File: src/rtl/adc_sequencer_if.sv
// ADC command/response bus: single-beat Avalon-ST command with ready, response stream without backpressure.
// The sequencer uses the master modport; the ADC core, or a model standing in for it, uses the slave modport.
interface adc_sequencer_if;
  logic        adc_command_valid;
  logic [4:0]  adc_command_channel;
  logic        adc_command_startofpacket;
  logic        adc_command_endofpacket;
  logic        adc_command_ready;
  logic        adc_response_valid;
  logic [4:0]  adc_response_channel;
  logic [11:0] adc_response_data;

  modport master (
    output adc_command_valid, adc_command_channel,
           adc_command_startofpacket, adc_command_endofpacket,
    input  adc_command_ready,
           adc_response_valid, adc_response_channel, adc_response_data
  );

  modport slave (
    input  adc_command_valid, adc_command_channel,
           adc_command_startofpacket, adc_command_endofpacket,
    output adc_command_ready,
           adc_response_valid, adc_response_channel, adc_response_data
  );
endinterface

File: src/rtl/adc_sequencer.sv
// ADC initiator: each sample tick, one command per channel slot, then forward each result (raw and DC-centred signed).
// Latency: sample one cycle after a matching response; backpressure: command held until ready, responses never stalled.
module adc_sequencer #(
  parameter int          NUM_CH     = 2,
  parameter logic [4:0]  CH_A       = 5'd1,
  parameter logic [4:0]  CH_B       = 5'd2,
  parameter int          SAMPLE_DIV = 1000,
  parameter int          TIMEOUT    = 255
) (
  input  logic               clk_clk,
  input  logic               reset_reset,
  input  logic               enable,
  input  logic               clear_flags,
  adc_sequencer_if.master    adc,
  output logic               sample_valid,
  output logic               sample_slot,
  output logic [11:0]        sample_data,
  output logic [15:0]        sample_signed,
  output logic               overrun,
  output logic               timeout,
  output logic               chan_err
);
  localparam int DW = $clog2(SAMPLE_DIV);
  localparam int TW = $clog2(TIMEOUT + 1);

  typedef enum logic [1:0] {IDLE, ISSUE, WAIT_RSP} state_t;

  state_t          state, state_nxt;
  logic [DW-1:0]   div_cnt;
  logic            tick;
  logic            slot;
  logic [TW-1:0]   tcnt;
  logic [TW-1:0]   tcnt_inc;
  logic [4:0]      cur_ch;
  logic            last_slot;
  logic            rsp_match;
  logic            cmd_valid;
  logic [4:0]      cmd_channel;
  logic            start_seq;
  logic            adv_slot;
  logic            capture;
  logic            set_timeout;
  logic            set_chan_err;

  // Free-running divider; enable only gates whether a tick starts a sequence.
  assign tick = (div_cnt == DW'(SAMPLE_DIV - 1));

  always_ff @(posedge clk_clk) begin
    if (reset_reset)
      div_cnt <= '0;
    else if (tick)
      div_cnt <= '0;
    else
      div_cnt <= div_cnt + DW'(1);
  end

  assign cur_ch    = slot ? CH_B : CH_A;
  assign last_slot = (NUM_CH == 1) ? 1'b1 : slot;
  assign rsp_match = adc.adc_response_valid && (adc.adc_response_channel == cur_ch);
  assign tcnt_inc  = tcnt + TW'(1);

  assign adc.adc_command_valid         = cmd_valid;
  assign adc.adc_command_channel       = cmd_channel;
  assign adc.adc_command_startofpacket = cmd_valid;
  assign adc.adc_command_endofpacket   = cmd_valid;

  always_ff @(posedge clk_clk) begin
    if (reset_reset)
      state <= IDLE;
    else
      state <= state_nxt;
  end

  always_comb begin
    state_nxt    = state;
    cmd_valid    = 1'b0;
    cmd_channel  = 5'd0;
    start_seq    = 1'b0;
    adv_slot     = 1'b0;
    capture      = 1'b0;
    set_timeout  = 1'b0;
    set_chan_err = 1'b0;
    case (state)
      IDLE: begin
        if (tick && enable) begin
          start_seq = 1'b1;
          state_nxt = ISSUE;
        end
      end
      ISSUE: begin
        cmd_valid   = 1'b1;
        cmd_channel = cur_ch;
        if (adc.adc_command_ready)
          state_nxt = WAIT_RSP;
      end
      WAIT_RSP: begin
        if (rsp_match) begin
          capture = 1'b1;
          if (last_slot) begin
            state_nxt = IDLE;
          end else begin
            adv_slot  = 1'b1;
            state_nxt = ISSUE;
          end
        end else begin
          set_chan_err = adc.adc_response_valid;
          // tcnt is 0 in the first wait cycle, so this fires on the TIMEOUT-th wait cycle.
          if (tcnt_inc == TW'(TIMEOUT)) begin
            set_timeout = 1'b1;
            state_nxt   = IDLE;
          end
        end
      end
      default: state_nxt = IDLE;
    endcase
  end

  always_ff @(posedge clk_clk) begin
    if (reset_reset) begin
      slot          <= 1'b0;
      tcnt          <= '0;
      sample_valid  <= 1'b0;
      sample_slot   <= 1'b0;
      sample_data   <= 12'd0;
      sample_signed <= 16'd0;
      overrun       <= 1'b0;
      timeout       <= 1'b0;
      chan_err      <= 1'b0;
    end else begin
      sample_valid <= capture;
      if (capture) begin
        sample_slot   <= slot;
        sample_data   <= adc.adc_response_data;
        sample_signed <= {~adc.adc_response_data[11], adc.adc_response_data[10:0], 4'b0000};
      end
      if (start_seq)
        slot <= 1'b0;
      else if (adv_slot)
        slot <= 1'b1;
      if (state == ISSUE)
        tcnt <= '0;
      else if (state == WAIT_RSP)
        tcnt <= tcnt_inc;
      // Set outranks a coincident clear.
      overrun  <= (tick && (state != IDLE)) || (overrun  && !clear_flags);
      timeout  <= set_timeout               || (timeout  && !clear_flags);
      chan_err <= set_chan_err              || (chan_err && !clear_flags);
    end
  end
endmodule

File: src/flat_wrapper.sv
// flat-port wrapper written by rule: the top's interface ports become plain ports
module adc_sequencer_flat 
#(
  parameter int          NUM_CH     = 2,
  parameter logic [4:0]  CH_A       = 5'd1,
  parameter logic [4:0]  CH_B       = 5'd2,
  parameter int          SAMPLE_DIV = 1000,
  parameter int          TIMEOUT    = 255
)
  (clk_clk, reset_reset, enable, clear_flags, sample_valid, sample_slot, sample_data, sample_signed, overrun, timeout, chan_err, adc_adc_command_valid, adc_adc_command_channel, adc_adc_command_startofpacket, adc_adc_command_endofpacket, adc_adc_command_ready, adc_adc_response_valid, adc_adc_response_channel, adc_adc_response_data);
  adc_sequencer_if adc_i ();
  input  logic clk_clk;
  input  logic reset_reset;
  input  logic enable;
  input  logic clear_flags;
  output logic sample_valid;
  output logic sample_slot;
  output logic [11:0] sample_data;
  output logic [15:0] sample_signed;
  output logic overrun;
  output logic timeout;
  output logic chan_err;
  output wire logic [$bits(adc_i.adc_command_valid)-1:0] adc_adc_command_valid;
  output wire logic [$bits(adc_i.adc_command_channel)-1:0] adc_adc_command_channel;
  output wire logic [$bits(adc_i.adc_command_startofpacket)-1:0] adc_adc_command_startofpacket;
  output wire logic [$bits(adc_i.adc_command_endofpacket)-1:0] adc_adc_command_endofpacket;
  input wire logic [$bits(adc_i.adc_command_ready)-1:0] adc_adc_command_ready;
  input wire logic [$bits(adc_i.adc_response_valid)-1:0] adc_adc_response_valid;
  input wire logic [$bits(adc_i.adc_response_channel)-1:0] adc_adc_response_channel;
  input wire logic [$bits(adc_i.adc_response_data)-1:0] adc_adc_response_data;
  assign adc_adc_command_valid = adc_i.adc_command_valid;
  assign adc_adc_command_channel = adc_i.adc_command_channel;
  assign adc_adc_command_startofpacket = adc_i.adc_command_startofpacket;
  assign adc_adc_command_endofpacket = adc_i.adc_command_endofpacket;
  assign adc_i.adc_command_ready = adc_adc_command_ready;
  assign adc_i.adc_response_valid = adc_adc_response_valid;
  assign adc_i.adc_response_channel = adc_adc_response_channel;
  assign adc_i.adc_response_data = adc_adc_response_data;
  adc_sequencer #(.NUM_CH(NUM_CH), .CH_A(CH_A), .CH_B(CH_B), .SAMPLE_DIV(SAMPLE_DIV), .TIMEOUT(TIMEOUT)) u_core (.clk_clk(clk_clk), .reset_reset(reset_reset), .enable(enable), .clear_flags(clear_flags), .adc(adc_i), .sample_valid(sample_valid), .sample_slot(sample_slot), .sample_data(sample_data), .sample_signed(sample_signed), .overrun(overrun), .timeout(timeout), .chan_err(chan_err));
endmodule
File: config.mk
export PLATFORM = ihp-sg13g2
export DESIGN_NAME = adc_sequencer_flat
export DESIGN_NICKNAME = d
export VERILOG_FILES = /design/src/rtl/adc_sequencer_if.sv /design/src/rtl/adc_sequencer.sv /design/src/flat_wrapper.sv
export SDC_FILE = /design/constraint.sdc
export NUM_CORES = 1
export LEC_CHECK = 0
export CAP_MARGIN = 20
export CORE_MARGIN = 18
export CORE_UTILIZATION = 35
export DETAILED_ROUTE_END_ITERATION = 12
export DONT_BUFFER_PORTS = 1
export PLACE_DENSITY = 0.58
export SLEW_MARGIN = 5
export SYNTH_ARGS = -nofsm -noshare
export SYNTH_HDL_FRONTEND = slang
export SYNTH_SLANG_ARGS = --single-unit
File: constraint.sdc
create_clock -name clk_clk -period 1 [get_ports clk_clk]
set_clock_uncertainty 0.05 [all_clocks]
set_input_delay 0.2 -clock clk_clk [delete_from_list [all_inputs] [get_ports clk_clk]]
set_output_delay 0.2 -clock clk_clk [all_outputs]
set_load 0.01 [all_outputs]
==> results.md, run 1 <==
* Pwr dens at 666.6 nW/um2
* Overall routing resource usage at 4.669%
* Arrival @ worst endpoint at 1.10 ns
* Area Overhead vs Synth at 24.59%
* Fraction of layout cells with a size suffix above 1 at 20.89%
* Unique masters post-synth at 31
* DR WL Metal4 at 24 um
* Fin. max-slew vios at 0
* Drt wl/cell at 21.25 um
* Tap Cells at 0
* CTS tree: done
* Post-DP HPWL at 4.488 mm
* Finish-stage setup viols at 18
* CP required at 1.05 ns
* Combinational fraction of design power at 2.2%
* Metal2 Wirelength at 3.606 mm
* Fin Hold WS at -0.02585 ns
* Vias at 1450
* Syn avg cell area at 16.70 um2
* Largest net degree at the start of global routing at 26
* VDD IR-drop max at 0.003831 V
* Yosys warns at 1
* Largest area contributor in the netlist: dfrbpq_1
* CTS root buf: buf_4
* Final hold violation count at 21
* Worst-Margin Slew at 0.1691 ns
* Post-layout util at 44.94%
* Sequential power share at 71.8%
* WL Metal3 at 2.573 mm
* Synth Instances at 213
* Net Sw Frac at 13.93%
* Num Clock Sinks at 39
* Vias per inst at 4.966
* Max-fanout violation count at 0
* Initial antenna violation count at 0
* Worst Setup Path Type: flop to flop
* Hold_buf cts at 2
* GPL Wtd Cong at 0.4977
* Overflow after GRT at 0
* Seq/Total Area, Yosys at 53.72%
* Failing checks: hold timing, setup timing
* Tmin final at 1.052 ns
* Int Power at 2542 uW
* Setup TNS at -0.4860 ns
* Drt first pass iters at 4
* Period utilisation layout at 105.2%
* Critical path startpoint category: flop
* Drt drc at 0
* First-pass GRT wire length at 9.604 mm
* Fmax at 0.9506 GHz
* Die W at 136.8 um
* Iteration-0 DRC Markers at 39
* Worst skew pair latency at 0.22 ns
* Worst hold path class: primary input to flop
* Status: complete, but fails checks
* IO Count at 64
* Die Area at 18710 um2
* Crit end category: flop
* Core ar. at 9859 um2
* # H-tree levels at 3
* Nets at 310
* Chip height at 136.8 um
* Clk pin slew, worst setup/hold paths at 0.04 ns
* Ant. Diodes at 0
* Initial core utilization at 36.07%
* Post-route ant nets at 0
* Pre-CTS setup slack at -0.06945 ns
* Clock power frac at 26.0%
* CP max FO at 8
* Final WL at 6.204 mm
* CTS buffer count at 9
* Vias in the first global route at 1497
* MaxCap Viol Count at 0
* Tot Pwr at 2954 uW
* Mapped Area at 3556 um2
* Row count at 26
* # port buffers at 0
* Max-slew headroom at 93.25%
* Final WS setup at -0.05193 ns
* Largest cells by area after synthesis: dfrbpq_1, buf_1, nand2b_1
* Register bit total from synthesis at 39
* Leakage at 0.3567 uW
* Yosys top cell area share at 53.72%
* Max Root-Sink Buffers at 2
* Psw at 411.4 uW
* R2r setup slk at -0.05 ns
* RSZ-0062 raised after global routing: true
-- per-stage QoR --
step / cells / area (um2)
detailed placement: 262 / 3885
CTS: 288 / 4242
global route: 292 / 4431
global placement: 262 / 3885
finish: 292 / 4431
floorplan: 257 / 3886
-- sequential cells by signal, summed over array words and instances, names as in the netlist --
signal                cells
u_core.sample_data       12
u_core.div_cnt           10
u_core.tcnt               8
u_core.state              2
u_core.chan_err           1
u_core.last_slot          1
u_core.overrun            1
u_core.sample_signed      1
u_core.sample_slot        1
u_core.sample_valid       1
u_core.timeout            1
-- layer usage --
layer	global-route usage, %	vias to the layer above	part of all wire, %
Metal2	12.04	625	58
Metal5	0	-	0
Metal4	0	0	0.39
Metal3	7.243	6	41
Metal1	-	819	-
-- cells in the final DEF, fill, tap and decap left out --
cell type	instances
nand2b_1	18
nand4_1	5
inv_1	4
and4_2	1
and3_2	2
inv_2	1
nand3_1	8
xor2_1	10
dlygate4sd3_1	2
and3_1	1
a21oi_2	5
buf_8	8
nor4_2	2
nand3b_1	3
nor2_2	5
nor2_1	17
dfrbpq_1	34
nor3_1	3
nand2b_2	1
nand2_2	11
nor2b_2	1
and2_1	7
mux2_1	2
nand2_1	10
tiehi	39
nor2b_1	1
dfrbpq_2	5
tielo	7
buf_2	8
a21oi_1	13
or2_1	2
or2_2	1
o21ai_1	2
xnor2_1	6
and2_2	1
buf_4	9
a221oi_1	2
buf_1	35
-- kinds of logic after synthesis --
| group | synth area share (%) |
|---|---|
| buf+inv | 7.500 |
| simple gates | 24.90 |
| mux | 1.020 |
| xor+xnor | 6.531 |
| other cells | 0.4082 |
| flops | 53.72 |
| compound gates | 5.918 |
-- final timing paths --
kind,start,endpoint,depth (start not counted)
worst max-delay path,u_core.last_slot,u_core.sample_data[8],6
worst min-delay path,reset_reset,u_core.sample_data[2],1
worst max register to register,u_core.last_slot,u_core.sample_data[8],6
worst min register to register,u_core.div_cnt[9],u_core.div_cnt[9],2
-- repair_timing --
action | 4_1_cts | 5_1_grt
endpoints found under the setup margin | 24 | 39
setup buffers | 8 | 5
cloned | 0 | 0
hold endpoints to repair | 22 | 21
resized for setup | 17 | 36
pin swaps | 4 | 26
-- power by group through the flow --
stage	Clock, uW	Sequential, uW	Combinational (uW)
global route	869	2120	75.7
floorplan	0	2150	51.9
global placement	0	2150	52.0
CTS	797	2120	60.9
finish	768	2120	65.8
detailed placement	0	2150	52.6
-- final cells by class --
type / instances / area (um2)
fill: 607 / 5429
sequential: 39 / 1920
multi-input combinational: 140 / 1470
timing repair buffer: 47 / 504.4
tie: 46 / 333.8
clock buffer: 15 / 174.2
inverter: 4 / 23.59
clock inverter: 1 / 5.443
-- cell usage after synthesis --
| cell | n |
|---|---|
| and2_1 | 8 |
| nor2b_2 | 1 |
| nor4_1 | 1 |
| dfrbpq_1 | 39 |
| buf_2 | 1 |
| buf_4 | 1 |
| nand2b_1 | 19 |
| nand3b_1 | 3 |
| nor4_2 | 1 |
| nand3_1 | 8 |
| nor2_1 | 22 |
| and3_1 | 1 |
| nor3_1 | 3 |
| or2_2 | 1 |
| mux2_1 | 2 |
| nor2b_1 | 1 |
| inv_1 | 4 |
| o21ai_1 | 2 |
| and3_2 | 2 |
| or2_1 | 2 |
| buf_1 | 24 |
| a21oi_1 | 18 |
| nand4_1 | 5 |
| nand2_1 | 21 |
| tiehi | 1 |
| xor2_1 | 10 |
| buf_8 | 2 |
| a221oi_1 | 2 |
| and4_1 | 1 |
| tielo | 1 |
| xnor2_1 | 6 |
-- critical path, cell delays in order, from the launching register on --
cell	delay, ns
dfrbpq_2	0.20
and2_1	0.09
mux2_1	0.10
and3_2	0.23
buf_8	0.12
nand2_1	0.06
a21oi_1	0.08
(Power assumes the default switching activity.)
==> inputs of run 2 (changes only) <==
Settings changed: CORE_ASPECT_RATIO set to 1.2, MAX_ROUTING_LAYER set to Metal4.
==> results.md, run 2 (same netlist as run 1, synthesis figures left out) <==
* Status: complete, but fails checks
* Failing checks: hold timing, setup timing
* Nets at 305 (-1.6%)
* Psw at 409.2 uW (-0.54%)
* Post-layout util at 45.79% (+0.85 points)
* Overall routing resource usage at 6.642% (+2.0 points)
* MaxCap Viol Count at 0 (unchanged)
* R2R Path End: u_core.sample_data[11]
* Tmin final at 1.037 ns (-0.01491 ns)
* Fin. max-slew vios at 0 (unchanged)
* Initial antenna violation count at 0 (unchanged)
* Ant. Diodes at 0 (unchanged)
* GPL Wtd Cong at 0.5817 (+17%)
* Max-slew headroom at 92.39% (-0.87 points)
* Arrival @ worst endpoint at 0.79 ns (-0.31 ns)
* Fill cells at 588 (-3.1%)
* CTS buffer count at 9 (unchanged)
* R2r setup slk at -0.02 ns (+0.03 ns)
* Slowest stage delay, CP at 0.20 ns (-0.03 ns)
* Tap Cells at 0 (unchanged)
* Initial core utilization at 36.65% (+0.58 points)
* Vias in the first global route at 1598 (+6.7%)
* Combinational fraction of design power at 2.0% (-0.2 points)
* Post-route insts no fill at 287 (-1.7%)
* WHS Endpoint: u_core.overrun
* Int Power at 2536 uW (-0.21%)
* Die Area at 18740 um2 (+0.16%)
* Clock power frac at 26.0% (about the same)
* Leakage at 0.3473 uW (-2.6%)
* Vias at 1417 (-2.3%)
* Post-DP HPWL at 4.485 mm (about the same)
* Die W at 128.0 um (-6.4%)
* Period utilisation layout at 103.7% (-1.5 points)
* IO Count at 64 (unchanged)
* Worst hold stages at 1 (unchanged)
* Drt drc at 0 (unchanged)
* Worst Setup Path Type: flop to primary output
* Net Sw Frac at 13.89% (-0.040 points)
* Post-route ant nets at 0 (unchanged)
* Crit end category: primary output
* RR Startpoint: u_core.state[1]
* Multi-input gate area at 1488 um2 (+1.2%)
* Clk pin slew, worst setup/hold paths at 0.05 ns (about the same)
* Worst skew pair latency at 0.23 ns (about the same)
* Sequential power share at 72.0% (+0.2 points)
* Grt Metal3 use at 7.173% (-0.069 points)
* Max FFs per register at 12 (unchanged)
* Most frequent cells in the layout: tiehi, dfrbpq_1, buf_1
* CTS tree: done
* Fraction of layout cells with a size suffix above 1 at 21.95% (+1.1 points)
* RSZ-0062 raised after global routing: true
* Vias per inst at 4.937 (-0.57%)
* Fmax at 0.9643 GHz (+1.4%)
* Pwr dens at 663.0 nW/um2 (-0.54%)
* Seq. cell area at 1918 um2 (about the same)
* Worst hold path class: primary input to flop
* Fin Hold WS at -0.02102 ns (+0.004834 ns)
* Crit-path slowest cell: dfrbpq_2
* Worst-Margin Slew at 0.1908 ns (+0.02170 ns)
* Finish-stage setup viols at 20 (+2)
* Delay-heaviest family, CP: simple AND/OR/NAND/NOR gates
* Drt first pass iters at 4 (unchanged)
* Reg2Reg Depth at 7 (+1)
* Post-Place Cell Area at 3890 um2 (+0.14%)
* # H-tree levels at 3 (unchanged)
* Max-fanout violation count at 0 (unchanged)
* Overflow after GRT at 0 (unchanged)
* GR Layer Usage Metal4 at 0% (unchanged)
* First-pass GRT wire length at 9.691 mm (+0.91%)
* Hold Startpoint: reset_reset
* Metal2 usage at 12.61% (+0.56 points)
* Hold_buf cts at 2 (unchanged)
* Critical path startpoint category: flop
* Row count at 28 (+7.7%)
* Max Root-Sink Buffers at 2 (unchanged)
* Most common cell after layout, fill and taps aside: tiehi
* Final hold violation count at 22 (+4.8%)
* Biggest regs: u_core.sample_data x12, u_core.div_cnt x10, u_core.tcnt x8
* Num Clock Sinks at 39 (unchanged)
* Iteration-0 DRC Markers at 46 (+18%)
* Cell total after placement at 263 (+0.38%)
* CTS root buf: buf_4
* Gr busiest metal: Metal2
* Largest net degree at the start of global routing at 26 (unchanged)
* Pre-CTS setup slack at -0.08084 ns (-0.01139 ns)
* Final WL at 6.002 mm (-3.3%)
* Drt wl/cell at 20.91 um (-1.6%)
* CP required at 0.75 ns (-0.30 ns)
* VDD IR-drop max at 0.007520 V (+96%)
* Chip height at 146.4 um (+7.0%)
* Core ar. at 9703 um2 (-1.6%)
* Final instance area at 4443 um2 (+0.29%)
* CP bufs+invs at 2 (+1)
* CP max FO at 3 (-5)
* # port buffers at 0 (unchanged)
* Crit-path cells: buf_8, nand2b_2, inv_2, and2_2
* Area Overhead vs Synth at 24.95%
* Reg with most FFs: u_core.sample_data
* Final WS setup at -0.03702 ns (+0.01491 ns)
run 2: power by group through the flow:
stage,combinational (uW),clock (uW),sequential (uW)
after floorplan,51.9,0,2150
after global routing,70.0,878,2120
after global placement,52.1,0,2150
final,60.0,766,2120
after CTS,60.9,803,2120
after detailed placement,52.6,0,2150
run 2: area by class of cell:
| type | instances | share of cell area (%) |
|---|---|---|
| Timing Repair Buffer | 42 | 11.27 |
| Clock inverter | 1 | 0.1225 |
| Multi-Input combinational cell | 140 | 33.48 |
| Sequential cell | 39 | 43.16 |
| Inverter | 4 | 0.5308 |
| Tie cell | 46 | 7.513 |
| Clock buffer | 15 | 3.920 |
run 2: worst reg2reg max path, stage delays in order (launching register included):
cell	delay, ns
dfrbpq_2	0.21
buf_2	0.08
nor2b_2	0.11
and3_2	0.15
buf_8	0.10
buf_8	0.08
nand2b_1	0.07
a21oi_2	0.06
run 2: worst max-delay path by stage:
stage                      startpoint                    endpoint  cells past startpoint
2_1_floorplan       u_core.div_cnt[1]             u_core.state[0]                      5
3_3_place_gp   adc_adc_response_valid       u_core.sample_data[7]                      6
3_5_place_dp   adc_adc_response_valid      u_core.sample_data[11]                      6
4_1_cts               u_core.state[1]  adc_adc_command_channel[1]                      4
5_1_grt             u_core.div_cnt[6]             u_core.state[0]                      5
6_report              u_core.state[1]  adc_adc_command_channel[1]                      4
run 2: timing repair:
action	4_1_cts	5_1_grt
endpoints found under the setup margin	18	35
setup buffers	6	4
gates resized for setup	17	36
pin swaps	4	24
hold endpoints to repair	23	22
run 2: per-layer routing:
layer / routed length [um] / share of wire [%]
Metal4: 81 / 1.3
Metal2: 3551 / 59
Metal5: 0 / 0
Metal3: 2369 / 39
run 2: through the flow:
stage                     setup TNS (ns)  power [uW]
after floorplan                 -0.02831        2199
after global placement           -0.1092        2198
after detailed placement         -0.7415        2199
after CTS                         -1.167        2982
after global routing              -1.439        3064
final                            -0.2948        2946
==> inputs of run 3 (changes only) <==
Settings changed: ABC_AREA set to 1.
==> results.md, run 3 <==
* Clk pin slew, worst setup/hold paths at 0.04 ns (about the same)
* Max FFs per register at 12 (unchanged)
* Chip height at 145.1 um (-0.87%)
* Net Sw Frac at 14.13% (+0.24 points)
* Final hold violation count at 8 (-64%)
* Vias at 1599 (+13%)
* Largest cells by area after synthesis: dfrbpq_1, nor2_1, a21oi_1
* Overflow after GRT at 0 (unchanged)
* Synth Instances at 231 (+8.5%)
* Die W at 127.0 um (-0.83%)
* # port buffers at 0 (unchanged)
* Crit-path slowest cell: dfrbpq_1
* Mapped Area at 3475 um2 (-2.3%)
* Pwr dens at 615.4 nW/um2 (-7.2%)
* Core ar. at 9551 um2 (-1.6%)
* CP required at 1.07 ns (+0.32 ns)
* Drt drc at 0 (unchanged)
* Max Root-Sink Buffers at 2 (unchanged)
* Worst Setup EP: u_core.state[1]
* Setup TNS at -0.3898 ns (-0.09495 ns)
* Die Area at 18430 um2 (-1.7%)
* Largest area contributor in the netlist: dfrbpq_1
* RSZ-0062 raised after global routing: true
* GPL Wtd Cong at 0.6251 (+7.5%)
* Worst-Margin Slew at 0.1698 ns (-0.02098 ns)
* Worst Setup Path Type: flop to flop
* Crit-path cells: inv_1, buf_1, nand4_1, nor2_1, nand3_1, buf_1, a22oi_1, nor2_1
* Top cells by count, synth: dfrbpq_1, inv_1, nor2_1
* Overall routing resource usage at 6.983% (+0.34 points)
* Slowest stage delay, CP at 0.18 ns (-0.02 ns)
* Most frequent cells in the layout: buf_1, tiehi, dfrbpq_1
* Drt wl/cell at 19.51 um (-6.7%)
* Fin Hold WS at -0.02671 ns (-0.005691 ns)
* Drt first pass iters at 4 (unchanged)
* Post-DP HPWL at 4.774 mm (+6.4%)
* Worst skew pair latency at 0.23 ns (about the same)
* CTS root buf: buf_4
* VDD IR-drop max at 0.004680 V (-38%)
* Leakage at 0.3219 uW (-7.3%)
* Finish-stage setup viols at 7 (-65%)
* CP max FO at 3 (unchanged)
* Pre-CTS setup slack at -0.1287 ns (-0.04784 ns)
* Critical Path Stages at 8 (+4)
* Worst hold path class: primary input to flop
* Int Power at 2475 uW (-2.4%)
* # H-tree levels at 3 (unchanged)
* Initial core utilization at 36.38% (-0.27 points)
* Iteration-0 DRC Markers at 57 (+24%)
* Top-count cell post-synth: dfrbpq_1
* Ant. Diodes at 0 (unchanged)
* Yosys top cell area share at 54.99% (+1.3 points)
* Num Clock Sinks at 39 (unchanged)
* Tap Cells at 0 (unchanged)
* Area Overhead vs Synth at 34.83%
* Biggest regs: u_core.sample_data x12, u_core.div_cnt x10, u_core.tcnt x8
* Metal2 Wirelength at 3.998 mm (+13%)
* Max-slew headroom at 93.23% (+0.84 points)
* Sequential power share at 73.5% (+1.5 points)
* Failing checks: hold timing, setup timing
* Initial antenna violation count at 0 (unchanged)
* Final WS setup at -0.1008 ns (-0.06383 ns)
* First-pass GRT wire length at 9.979 mm (+3.0%)
* Register bit total from synthesis at 39 (unchanged)
* R2R Path End: u_core.state[1]
* Max-fanout violation count at 0 (unchanged)
* Fmax at 0.9084 GHz (-5.8%)
* CP bufs+invs at 3 (+1)
* Fraction of layout cells with a size suffix above 1 at 23.88% (+1.9 points)
* Nets at 359 (+18%)
* Seq/Total Area, Yosys at 54.99% (+1.3 points)
* R2r setup slk at -0.10 ns (-0.08 ns)
* Status: complete, but fails checks
* Crit end category: flop
* Reg2Reg Depth at 8 (+1)
* Final WL at 6.536 mm (+8.9%)
* Tot Pwr at 2883 uW (-2.1%)
* Vias in the first global route at 1612 (+0.88%)
* Critical path startpoint category: flop
* IO Count at 64 (unchanged)
* RR Startpoint: u_core.tcnt[0]
* Most used flip-flop cell after synthesis: dfrbpq_1
* Combinational fraction of design power at 2.8% (+0.8 points)
* Vias per inst at 4.773 (-3.3%)
* Tmin final at 1.101 ns (+0.06383 ns)
* CP startpoint: u_core.tcnt[0]
* Syn avg cell area at 15.04 um2 (-9.9%)
* Yosys warns at 1 (unchanged)
* MaxCap Viol Count at 0 (unchanged)
* CTS buffer count at 9 (unchanged)
* WL Metal3 at 2.403 mm (+1.4%)
* CTS tree: done
* Psw at 407.4 uW (-0.44%)
* Most common cell after layout, fill and taps aside: buf_1
* Period utilisation layout at 110.1% (+6.4 points)
* Delay-heaviest family, CP: simple AND/OR/NAND/NOR gates
* Post-route ant nets at 0 (unchanged)
* Arrival @ worst endpoint at 1.17 ns (+0.38 ns)
* Largest net degree at the start of global routing at 11 (-58%)
* Reg with most FFs: u_core.sample_data
* DR WL Metal4 at 134 um (+65%)
* Unique masters post-synth at 27 (-13%)
* Clock power frac at 23.7% (-2.3 points)
* Fin. max-slew vios at 0 (unchanged)
* Row count at 28 (unchanged)
==> run 3: cell count changes in the layout (fill, tap and decap cells not counted), sizes merged, moves of 4 or more <==
cell    change
inv        +30
buf        +25
nand2b     -16
o21ai      +16
nor2       +12
nor3       +10
xor2       -10
a21oi       +7
and2        -7
nand3       -4
xnor2       -4
==> run 3: worst min-delay path by stage <==
| stage | slack [ns] | cells after the start | start | end |
|---|---|---|---|---|
| global route | -0.05 | 1 | reset_reset | u_core.sample_valid |
| detailed placement | 0.21 | 1 | reset_reset | u_core.sample_valid |
| CTS | -0.03 | 1 | reset_reset | u_core.state[0] |
| floorplan | 0.20 | 1 | u_core.div_cnt[0] | u_core.div_cnt[0] |
| global placement | 0.21 | 1 | reset_reset | u_core.sample_valid |
| finish | -0.03 | 1 | reset_reset | u_core.state[0] |
==> run 3: power groups by stage <==
stage	registers, uW	logic [uW]	clock network, uW
after floorplan	2140	50.6	0
final	2120	81.3	683
after CTS	2120	63.9	708
after global placement	2140	60.7	0
after global routing	2120	92.2	772
after detailed placement	2140	61.4	0
==> run 3: area by class of cell <==
class,instances,area (um2)
clock inverters,1,5.443
repair buffers,74,769.3
flip-flops and latches,39,1921
inverters,34,205.0
clock buffers,9,130.6
tie cells,46,333.8
multi-input cells,132,1319
fillers,586,4866
==> run 3: metrics by stage <==
stage / utilization, % / instance area (um2) / hold slack (ns) / std cells
global route: 49.05 / 4685 / -0.04761 / 335
finish: 49.05 / 4685 / -0.02671 / 335
global placement: 41.74 / 3986 / 0.2124 / 295
floorplan: - / 3801 / 0.1963 / 275
detailed placement: 41.74 / 3986 / 0.2127 / 295
CTS: 45.14 / 4311 / -0.03340 / 323
==> run 3: worst reg2reg max path, delay by kind of cell (launching register included) <==
family	cells	stage delay (ns)
AO/OA/AOI/OAI	1	0.08
flip-flops	1	0.18
buffers and inverters	3	0.26
AND/OR/NAND/NOR	4	0.43
==> run 3: what timing repair did <==
item                                    CTS  global route
pin swaps                                 8            13
hold endpoints to repair                  8            10
setup buffers                            18            15
endpoints found under the setup margin   24            42
resized for setup                        15            44
==> run 3: kinds of logic (layout without fill, tap and decap cells) <==
group	Yosys count	count (layout)	share of synthesized area [%]
DFF	39	39	54.99
AOI/OAI and AO/OA	45	45	12.01
xor gates and xnor gates	2	2	0.8355
other	2	46	0.4178
and+or+nand+nor	85	85	20.84
buffers and inverters	58	118	10.91
==> run 3: metal layers <==
metal	global-route usage, %	vias to the layer above	part of all wire, %
Metal4	0.02516	0	2.1
Metal3	7.218	26	37
Metal5	-	-	0
Metal1	-	915	-
Metal2	13.64	658	61
